<file path="config.mk">
export PLATFORM = asap7
export DESIGN_NAME = phy_rx_lane_ctrl
export DESIGN_NICKNAME = d
export VERILOG_FILES = /design/src/rtl/phy_rx_pkg.sv /design/src/rtl/phy_rx_lane_ctrl.sv
export SDC_FILE = /design/constraint.sdc
export NUM_CORES = 1
export LEC_CHECK = 0
export ABC_AREA = 1
export BUFFER_PORTS_ARGS = -buffer_cell BUFx2_ASAP7_75t_R
export CAP_MARGIN = 5
export CELL_PAD_IN_SITES_DETAIL_PLACEMENT = 1
export CELL_PAD_IN_SITES_GLOBAL_PLACEMENT = 2
export CORE_ASPECT_RATIO = 1.1
export CORE_MARGIN = 1
export CORE_UTILIZATION = 37
export CORNER = BC
export DETAILED_ROUTE_END_ITERATION = 7
export GPL_ROUTABILITY_DRIVEN = 0
export GPL_TIMING_DRIVEN = 1
export PLACE_DENSITY = 0.9
export SETUP_SLACK_MARGIN = 5.0
export SYNTH_ARGS = -nofsm -noshare
export SYNTH_HDL_FRONTEND = slang
export SYNTH_SLANG_ARGS = --single-unit
</file>
<file path="constraint.sdc">
# times in ps, capacitances in fF
create_clock -name clk_4f -period 525 [get_ports clk_4f]
set_input_delay 26.25 -clock clk_4f [delete_from_list [all_inputs] [get_ports clk_4f]]
set_output_delay 26.25 -clock clk_4f [all_outputs]
set_load 0.5 [all_outputs]
</file>
<file path="src/rtl/phy_rx_pkg.sv">
// Shared definitions for the PHY receive lane controller:
// alignment symbol default, state encoding and lane count.
package phy_rx_pkg;

  localparam logic [7:0] COM_DEFAULT = 8'hBC;
  localparam int         NUM_LANES   = 4;
  localparam int         LANE_W      = $clog2(NUM_LANES);

  typedef enum logic [1:0] {
    ST_RESET   = 2'b00,
    ST_SEARCH  = 2'b01,
    ST_ALIGNED = 2'b10
  } rx_state_e;

endpackage

</file>
<file path="src/rtl/phy_rx_lane_ctrl.sv">
// Byte-lane alignment/distribution: locks on a run of COM symbols, then
// deals data bytes round-robin to lanes 0..3 with a one-hot write strobe.
// Ports: clk_4f, reset (sync, active-high), data_in/valid_in in;
// data_out, lane_sel, lane_we, active, state, err out (all registered).
module phy_rx_lane_ctrl
  import phy_rx_pkg::*;
#(
  parameter logic [7:0] COM      = COM_DEFAULT,
  parameter int         LOCK_CNT = 4,
  parameter int         ERR_MAX  = 3
) (
  input  logic                 clk_4f,
  input  logic                 reset,
  input  logic [7:0]           data_in,
  input  logic                 valid_in,
  output logic [7:0]           data_out,
  output logic [LANE_W-1:0]    lane_sel,
  output logic [NUM_LANES-1:0] lane_we,
  output logic                 active,
  output logic [1:0]           state,
  output logic                 err
);

  localparam int CW = $clog2(LOCK_CNT + 1);
  localparam int EW = $clog2(ERR_MAX + 1);

  localparam logic [CW-1:0] COM_LAST = CW'(LOCK_CNT - 1);
  localparam logic [CW-1:0] COM_SAT  = CW'(LOCK_CNT);
  localparam logic [EW-1:0] ERR_LAST = EW'(ERR_MAX - 1);
  localparam logic [EW-1:0] ERR_SAT  = EW'(ERR_MAX);
  localparam logic [LANE_W-1:0] LANE_LAST = LANE_W'(NUM_LANES - 1);

  rx_state_e             state_q, state_d;
  logic [CW-1:0]         com_q, com_d;
  logic [EW-1:0]         errc_q, errc_d;
  logic [LANE_W-1:0]     sel_q, sel_d;
  logic [7:0]            dout_q, dout_d;
  logic [NUM_LANES-1:0]  we_q, we_d;
  logic                  err_q, err_d;

  logic is_com;
  assign is_com = (data_in == COM);

  always_comb begin
    state_d = state_q;
    com_d   = com_q;
    errc_d  = errc_q;
    sel_d   = sel_q;
    dout_d  = dout_q;
    we_d    = '0;
    err_d   = 1'b0;
    case (state_q)
      ST_RESET: state_d = ST_SEARCH;
      ST_SEARCH: begin
        if (valid_in) begin
          if (!is_com) begin
            com_d = '0;
          end else if (com_q == COM_LAST) begin
            state_d = ST_ALIGNED;
            sel_d   = '0;
            errc_d  = '0;
            com_d   = '0;
          end else if (com_q != COM_SAT) begin
            com_d = com_q + 1'b1;
          end
        end
      end
      ST_ALIGNED: begin
        if (valid_in) begin
          if (!is_com) begin
            dout_d       = data_in;
            we_d[sel_q]  = 1'b1;
            sel_d        = sel_q + 1'b1;
            if (sel_q == LANE_LAST) errc_d = '0;
          end else if (sel_q != '0) begin
            // COM inside a partial group: abandon the group
            err_d = 1'b1;
            sel_d = '0;
            if (errc_q != ERR_SAT) errc_d = errc_q + 1'b1;
            if (errc_q == ERR_LAST) state_d = ST_SEARCH;
          end
        end
      end
      default: state_d = ST_RESET;
    endcase
  end

  always_ff @(posedge clk_4f) begin
    if (reset) begin
      state_q <= ST_RESET;
      com_q   <= '0;
      errc_q  <= '0;
      sel_q   <= '0;
      dout_q  <= '0;
      we_q    <= '0;
      err_q   <= 1'b0;
    end else begin
      state_q <= state_d;
      com_q   <= com_d;
      errc_q  <= errc_d;
      sel_q   <= sel_d;
      dout_q  <= dout_d;
      we_q    <= we_d;
      err_q   <= err_d;
    end
  end

  assign data_out = dout_q;
  assign lane_sel = sel_q;
  assign lane_we  = we_q;
  assign err      = err_q;
  assign state    = state_q;
  assign active   = (state_q == ST_ALIGNED);

endmodule

</file>
==> results of run 1 <==
[critical path, stage by stage (launching register included)]
cell and delay, ps:
DFFHQNx1 60, INVx5 9, NOR2x2 17, NOR2x2 18
NOR2x2 12, INVx2 6, OAI21x1 8, NOR2x2 15
NAND2x2 11, AND3x2 21
[logic make-up (layout without fill, tap and decap cells)]
group,count (synthesis),after routing,share of synthesized area (%)
DFF,22,22,35.5
buffers and inverters,37,68,10.2
and+or+nand+nor,55,55,31.3
AOI/OAI and AO/OA,38,38,23.0
[state kept, by name, indices dropped and copies added, names as in the netlist]
register / flops
lane_sel: 2
lane_we: 4
data_out: 8
err: 1
com_q: 3
state: 2
errc_q: 2
[layout make-up]
type	instances	area (um^2)	share of cell area, %
multi-input combinational	93	9.81	45.0
sequential	22	6.42	29.5
timing repair buffer	29	2.11	9.71
inverter	35	1.63	7.50
tap	52	1.52	6.96
clock buffer	3	0.219	1.00
clock inverter	1	0.0729	0.335
[worst min-delay path by stage]
stage	startpoint	endpoint	slack (ps)	depth (start not counted)
2_1_floorplan	reset	errc_q[0]$_SDFFE_PP0P_	21	1
5_1_grt	data_in[1]	data_out[1]$_SDFFE_PP0P_	0.7	2
3_5_place_dp	reset	errc_q[0]$_SDFFE_PP0P_	39	2
6_report	data_in[1]	data_out[1]$_SDFFE_PP0P_	3	2
4_1_cts	data_in[1]	data_out[1]$_SDFFE_PP0P_	2	2
3_3_place_gp	reset	errc_q[1]$_SDFFE_PP0P_	39	2
[metrics by stage]
stage	setup WS (ps)	power, mW	std cells
6_report	336	0.211	235
5_1_grt	328	0.219	235
4_1_cts	336	0.213	235
3_5_place_dp	327	0.184	230
3_3_place_gp	331	0.182	230
2_1_floorplan	346	0.166	152
[cell usage after synthesis (all sizes together)]
cell and n:
INV 35, DFFHQN 22, NOR2 21, OA21 19
NAND2 15, OAI21 9, AND3 7, AOI21 7
AND2 6, NAND3 3, AO21 2, BUF 2
AND4 1, AOI211 1, NOR3 1, OR3 1
[power by group through the flow]
| stage | sequential [mW] | combinational, mW | clock [mW] |
|---|---|---|---|
| finish | 0.0842 | 0.0963 | 0.0302 |
| global route | 0.0847 | 0.102 | 0.0324 |
| CTS | 0.0843 | 0.0976 | 0.0308 |
| detailed placement | 0.0869 | 0.0972 | 0 |
| global placement | 0.0867 | 0.0955 | 0 |
| floorplan | 0.0863 | 0.0795 | 0 |
[routing by layer]
| metal | part of all wire [%] | up-vias | track usage [%] |
|---|---|---|---|
| M7 | 0 | - | 0 |
| M1 | - | 533 | - |
| M2 | 38 | 629 | 10.2 |
| M3 | 52 | 36 | 12.0 |
| M6 | 0 | 0 | 0 |
| M4 | 3.9 | 22 | 1.41 |
| M5 | 5.7 | 0 | 2.80 |
[what timing repair did]
item / CTS / global route
endpoints found under the hold margin: 3 / 0
hold buffers: 1 / 0
setup buffers: 0 / 0
gates resized for setup: 0 / 0
==> flow_metrics.py, run 1 <==
metrics = {
    "synthesis": {
        "synth.distinct_cells": 22,
        "netlist_instances": 152,
        "syn_avg_cell_area_um2": 0.119,
        "synth_area_leaders": "DFFHQNx1, OA21x2, INVx1",
        "synth_warnings": 1,
        "synth_top_area_share_pct": 35.5,
        "seq_area_frac_synth_pct": 35.5,
        "yosysTopAreaCell": "DFFHQNx1",
        "synth-seq-cells": 22,
        "syn_area_um2": 18.1,
        "synth_nets": 163,
    },
    "global_routing": {
        "grt.total_usage_pct": 5.46,
        "grt_pass1_wl_um": 563,
        "grt_max_degree": 18,
        "grt_pass1_vias": 1345,
        "overflow": 0,
    },
    "setup_path": {
        "rrSetupSlack_ps": 336,
        "r2r-end": "lane_sel[0]$_SDFFE_PP0P_",
        "cp-start-kind": "flip-flop",
        "crit_path_end": "lane_sel[0]$_SDFFE_PP0P_",
        "cp_data_arrival_time_ps": 217,
        "cp_max_fo": 6,
        "required_ps": 554,
        "cp-end-kind": "flip-flop",
        "r2r_start": "state[0]$_SDFFE_PP0P_",
        "crit_start": "state[0]$_SDFFE_PP0P_",
        "rr_worst_depth": 9,
        "critPathKind": "reg -> reg",
    },
    "power": {
        "net-switching-power_mw": 0.0885,
        "p_int_mw": 0.122,
        "power.density_mw_per_mm2": 9670,
        "p_sw_share_pct": 42.0,
        "ir_worst_vdd_mv": 1.77,
        "leakage_nw": 12.9,
        "pwr-share-comb_pct": 45.7,
        "clockPowerShare_pct": 14.3,
        "power_frac_seq_pct": 40.0,
    },
    "finish": {
        "area_delta_synth_final_pct": 20.5,
        "diodes": 0,
        "final_common_cell": "BUFx2",
        "mostFrequentLayoutCells": "BUFx2, INVx1, DFFHQNx1",
        "final_cell_area_um2": 21.8,
        "fillers": 340,
        "post-route-util_pct": 47.1,
        "layout-drive-gt1-share_pct": 39.3,
        "fin_nets": 195,
    },
    "timing": {
        "fin_worst_skew_ps": 3.58,
        "timing.hold.ws_ps": 2.94,
        "timing.slew.headroom_pct": 69.2,
        "finalCritPeriodShare_pct": 36.0,
        "final-hold-violation-count": 0,
        "slew_violations": 0,
        "worst_pin_slew_ps": 98.4,
        "fmax_ghz": 5.30,
        "tns_ps": 0,
        "rsz0062_at_grt": "no",
        "setup_viol": 0,
        "fin_crit_ps": 189,
    },
    "clock_tree": {
        "clk_pin_slew_worst_paths_ps": 31,
        "htree_levels": 1,
        "clock-sinks": 22,
        "clk_latency_ps": 37,
        "cts_tree": "done",
        "cts_buffers": 3,
        "cts_buffer_depth": 2,
        "cts-root-buf": "BUFx2",
    },
    "die": {
        "core_area_um2": 46.2,
        "row_count": 26,
        "top_level_ports": 29,
        "dieArea_um2": 80.8,
        "initial_utilization_pct": 39.1,
        "die_w_um": 8.66,
        "die_h_um": 9.33,
    },
    "route": {
        "drtIter0Drc": 19,
        "ant_nets": 0,
        "routed_via_density": 5.19,
        "remaining_drc_errors": 0,
        "wl_per_cell_um": 1.42,
        "m2Wirelength_um": 127,
        "via_count": 1220,
        "drt_wl_total_um": 333,
        "wl_m4_um": 13,
        "drtPass1Iterations": 2,
        "m3_wirelength_um": 172,
    },
    "outcome": {
        "outcome": "completed",
    },
    "place": {
        "portBuffers": 28,
        "dp_hpwl_um": 286,
        "placed_area_um2": 21.4,
    },
    "run": {
        "cap_violations": 0,
    },
    "worst_hold_path": {
        "hold_class": "in -> reg",
    },
}
No activity file was read; power rests on OpenSTA's default activity.
==> run 2: changes to the inputs <==
- CORE_UTILIZATION: 37 -> 34
- PLACE_DENSITY: 0.9 -> 0.84
- clock period: 525 -> 190 ps (I/O delays scaled with it)
==> flow_metrics.py, run 2 (synthesis gave the netlist of run 1 again) <==
metrics = {
    "route": {
        "via_count": 1359,
        "routed_via_density": 5.19,
        "remaining_drc_errors": 0,
        "ant_nets": 0,
        "drtPass1Iterations": 2,
        "wl_per_cell_um": 1.44,
        "drt_wl_total_um": 378,
        "drtIter0Drc": 10,
    },
    "timing": {
        "rsz0062_at_grt": "no",
        "fmax_ghz": 5.54,
        "worst_pin_slew_ps": 59.3,
        "slew_violations": 0,
        "finalCritPeriodShare_pct": 94.9,
        "timing.slew.headroom_pct": 81.5,
        "fin_worst_skew_ps": 2.49,
        "final-hold-violation-count": 0,
        "fin_crit_ps": 180,
        "setup_viol": 0,
        "tns_ps": 0,
    },
    "worst_hold_path": {
        "hold_class": "in -> reg",
    },
    "power": {
        "ir_worst_vdd_mv": 4.78,
        "power.density_mw_per_mm2": 26000,
        "leakage_nw": 14.3,
        "total_power_mw": 0.618,
    },
    "setup_path": {
        "cp-end-kind": "flip-flop",
        "crit_slowest_cell": "DFFHQNx1",
        "critPathKind": "reg -> reg",
        "path_common_cell": "NOR2x2",
        "required_ps": 221,
        "cp_max_fo": 4,
        "rrSetupSlack_ps": 10,
        "crit_path_max_incr_delay_ps": 51,
        "path_cells": "BUFx3 -> NOR2x2 -> NOR2x2 -> NOR2x2 -> INVx2 -> OAI21x1 -> NOR2x2 -> NAND2x2 -> AND3x2",
        "cp_data_arrival_time_ps": 211,
        "cp-start-kind": "flip-flop",
    },
    "finish": {
        "diodes": 0,
        "area_delta_synth_final_pct": 31.5,
        "mostFrequentLayoutCells": "BUFx2, INVx1, DFFHQNx1",
        "fin_nets": 218,
        "fin_cells": 262,
        "final_common_cell": "BUFx2",
        "layout-drive-gt1-share_pct": 46.6,
        "largest_register_ffs": 8,
    },
    "global_routing": {
        "grt_pass1_wl_um": 608,
        "grt.total_usage_pct": 5.72,
        "grt.m4_usage_pct": 1.65,
        "grt_pass1_vias": 1461,
        "grt.busiest_layer": "M3",
        "use_m3_pct": 13.6,
        "grt_max_degree": 13,
        "use_m2_pct": 9.56,
        "overflow": 0,
    },
    "die": {
        "die_w_um": 8.95,
        "core_area_um2": 52.3,
        "dieArea_um2": 86.4,
        "top_level_ports": 29,
        "initial_utilization_pct": 34.6,
        "die_h_um": 9.65,
        "row_count": 28,
    },
    "outcome": {
        "outcome": "completed",
    },
    "clock_tree": {
        "cts_buffer_depth": 2,
        "htree_levels": 1,
        "clock-sinks": 22,
        "clk_latency_ps": 36,
        "clk_pin_slew_worst_paths_ps": 28,
        "cts-root-buf": "BUFx2",
        "cts_tree": "done",
        "cts_buffers": 3,
    },
    "run": {
        "cap_violations": 0,
    },
    "place": {
        "portBuffers": 28,
        "dp_hpwl_um": 301,
        "place_inst": 238,
    },
}
run 2: cell count changes in the layout (fill, tap and decap cells not counted), sizes merged:
| cell | before | now |
|---|---|---|
| BUF | 32 | 56 |
| INV | 36 | 35 |
run 2: layer usage:
metal  routed length (um)  vias up  share of wire [%]
M1                      -      579                  -
M4                     23       23                6.1
M2                    125      705                 33
M5                     19        0                5.0
M3                    210       52                 56
M7                      0        -                  0
M6                      0        0                  0
run 2: path summary, 6_finish.rpt:
kind | start | end | cells after the start
worst max register to register | state[0]$_SDFFE_PP0P_ | lane_sel[0]$_SDFFE_PP0P_ | 9
worst min-delay path | valid_in | err$_SDFF_PP0_ | 3
worst max-delay path | state[0]$_SDFFE_PP0P_ | lane_sel[0]$_SDFFE_PP0P_ | 9
worst min register to register | state[1]$_SDFFE_PP0P_ | state[1]$_SDFFE_PP0P_ | 1
run 2: area by class of cell:
| type | instances | area, um^2 |
|---|---|---|
| Sequential cell | 22 | 6.43 |
| Inverter | 35 | 1.63 |
| Tap cell | 56 | 1.63 |
| Timing Repair Buffer | 52 | 3.94 |
| Clock buffer | 4 | 0.335 |
| Multi-Input combinational cell | 93 | 9.81 |
| Fill cell | 370 | 28.5 |
run 2: worst max-delay path: cells and delay by family, from the launching register on:
kind,cells,cell delay (ps)
AO/OA/AOI/OAI,1,8
buffers and inverters,2,28
flip-flops,1,51
AND/OR/NAND/NOR,6,86
run 2: what timing repair did:
action / 4_1_cts / 5_1_grt
setup endpoints to repair: 0 / 3
resized for setup: 0 / 1
endpoints found under the hold margin: 12 / 2
hold buffers: 16 / 2
setup buffers: 0 / 2
run 2: through the flow:
stage               util [%]  cell area (um^2)  setup slack (ps)  hold slack [ps]
finish                  45.5              23.8              9.60            0.603
global route            45.5              23.8              5.03            0.164
CTS                     44.9              23.4              6.67            0.330
detailed placement      42.0              21.9              3.51             22.3
global placement        42.0              21.9              8.09             21.9
floorplan                  -              18.1              10.6             4.23
run 2: where the power goes:
| part | internal, mW | switching [mW] |
|---|---|---|
| sequential | 0.212 | 0.0184 |
| clock | 0.0342 | 0.0560 |
| combinational | 0.122 | 0.175 |
| total | 0.368 | 0.250 |
==> run 3: changes to the inputs <==
- CELL_PAD_IN_SITES_DETAIL_PLACEMENT: 1 -> default
- CELL_PAD_IN_SITES_GLOBAL_PLACEMENT: 2 -> default
- CORE_UTILIZATION: 34 -> 55
- PLACE_DENSITY: 0.84 -> 0.85
==> flow_metrics.py, run 3 (synthesis gave the netlist of run 1 again) <==
metrics = {
    "clock_tree": {
        "htree_levels": 1,
        "cts_tree": "done",
        "clk_pin_slew_worst_paths_ps": 25,
        "clock-sinks": 22,
        "cts_buffer_depth": 2,
        "clk_latency_ps": 34,
        "cts_setup_buffers": 0,
        "cts-root-buf": "BUFx2",
        "cts_buffers": 3,
    },
    "timing": {
        "slew_violations": 0,
        "finalCritPeriodShare_pct": 94.1,
        "final-hold-violation-count": 0,
        "timing.slew.headroom_pct": 69.0,
        "rsz0062_at_grt": "no",
        "worst_pin_slew_ps": 99.3,
        "fin_crit_ps": 179,
        "fin_worst_skew_ps": 2.09,
        "fmax_ghz": 5.59,
        "tns_ps": 0,
        "setup_viol": 0,
    },
    "route": {
        "remaining_drc_errors": 0,
        "wl_m4_um": 20,
        "drtPass1Iterations": 4,
        "routed_via_density": 5.56,
        "ant_nets": 0,
        "m2Wirelength_um": 109,
        "via_count": 1329,
        "wl_per_cell_um": 1.33,
        "m3_wirelength_um": 169,
        "drt_wl_total_um": 318,
        "drtIter0Drc": 5,
        "top_layer": "M5",
    },
    "finish": {
        "fin_nets": 210,
        "layout-drive-gt1-share_pct": 44.2,
        "post-route-util_pct": 73.7,
        "final_common_cell": "BUFx2",
        "fillers": 166,
        "mostFrequentLayoutCells": "BUFx2, INVx1, DFFHQNx1",
        "diodes": 0,
        "area_delta_synth_final_pct": 24.8,
        "largest_register_ffs": 8,
    },
    "setup_path": {
        "required_ps": 219,
        "rrSetupSlack_ps": 11,
        "cp_data_arrival_time_ps": 208,
        "cp-start-kind": "flip-flop",
        "path_cells": "BUFx3 -> NOR2x2 -> NOR2x2 -> NOR2x2 -> INVx2 -> OAI21x1 -> NOR2x2 -> NAND2x2 -> AND3x2",
        "crit_slowest_cell": "DFFHQNx1",
        "path_common_cell": "NOR2x2",
        "cp-end-kind": "flip-flop",
        "rr_worst_depth": 9,
        "crit_path_max_incr_delay_ps": 50,
        "cp_max_fo": 4,
        "critPathKind": "reg -> reg",
    },
    "die": {
        "die_w_um": 7.47,
        "initial_utilization_pct": 59.0,
        "die_h_um": 8.01,
        "row_count": 21,
        "dieArea_um2": 59.8,
        "core_area_um2": 30.6,
        "top_level_ports": 29,
    },
    "power": {
        "power.density_mw_per_mm2": 25800,
        "ir_worst_vdd_mv": 15.2,
        "leakage_nw": 13.7,
    },
    "global_routing": {
        "grt_pass1_wl_um": 567,
        "grt_pass1_vias": 1352,
        "overflow": 0,
        "grt.total_usage_pct": 7.15,
        "grt_max_degree": 18,
    },
    "place": {
        "dp_hpwl_um": 258,
        "portBuffers": 28,
    },
    "worst_hold_path": {
        "whs_path_depth": 3,
        "hold_class": "in -> reg",
    },
    "run": {
        "cap_violations": 0,
    },
    "outcome": {
        "outcome": "completed",
    },
}
[run 3: cell count changes in the layout (fill, tap and decap cells not counted), sizes merged]
cell  before  now
BUF       56   47
[run 3: critical path, delay by kind of cell, from the launching register on]
kind                   cells  cell delay [ps]
and+or+nand+nor            6               86
DFF                        1               50
buffers and inverters      2               28
AOI/OAI and AO/OA          1                8
[run 3: area by class of cell]
cell class / count / area (um^2) / area share [%]
Clock buffer: 3 / 0.219 / 0.969
Inverter: 35 / 1.63 / 7.24
Multi-Input combinational cell: 93 / 9.81 / 43.5
Sequential cell: 22 / 6.43 / 28.5
Tap cell: 42 / 1.22 / 5.43
Timing Repair Buffer: 44 / 3.25 / 14.4
[run 3: worst paths after layout]
check | from | end
min reg2reg | state[1]$_SDFFE_PP0P_ | state[1]$_SDFFE_PP0P_
max reg2reg | state[0]$_SDFFE_PP0P_ | lane_sel[0]$_SDFFE_PP0P_
min | data_in[0] | data_out[0]$_SDFFE_PP0P_
max | state[0]$_SDFFE_PP0P_ | lane_sel[0]$_SDFFE_PP0P_
[run 3: per-stage QoR]
step	hold WS [ps]	cell area, um^2	instances	setup WS, ps	power, mW
final	2.11	22.6	239	11.2	0.582
after global routing	0.456	22.6	239	5.67	0.603
after CTS	0.831	22.4	237	8.33	0.583
after detailed placement	21.7	21.4	223	4.57	0.512
after global placement	21.6	21.4	223	8.74	0.506
after floorplan	4.23	18.1	152	10.6	0.458
[run 3: power by group]
part / internal [mW] / switching (mW)
clock network: 0.0217 / 0.0491
registers: 0.212 / 0.0179
logic: 0.111 / 0.170
[run 3: routing by layer]
| layer | vias to the layer above | track usage [%] |
|---|---|---|
| M1 | 562 | - |
| M2 | 680 | 13.3 |
| M3 | 62 | 16.0 |
| M4 | 25 | 1.88 |
| M5 | 0 | 3.41 |
| M6 | 0 | 0 |
| M7 | - | 0 |
[run 3: repair_timing]
action,in CTS,in global routing
hold endpoints to repair,12,2
gates resized for setup,0,1
setup endpoints to repair,0,4
hold buffers,11,2
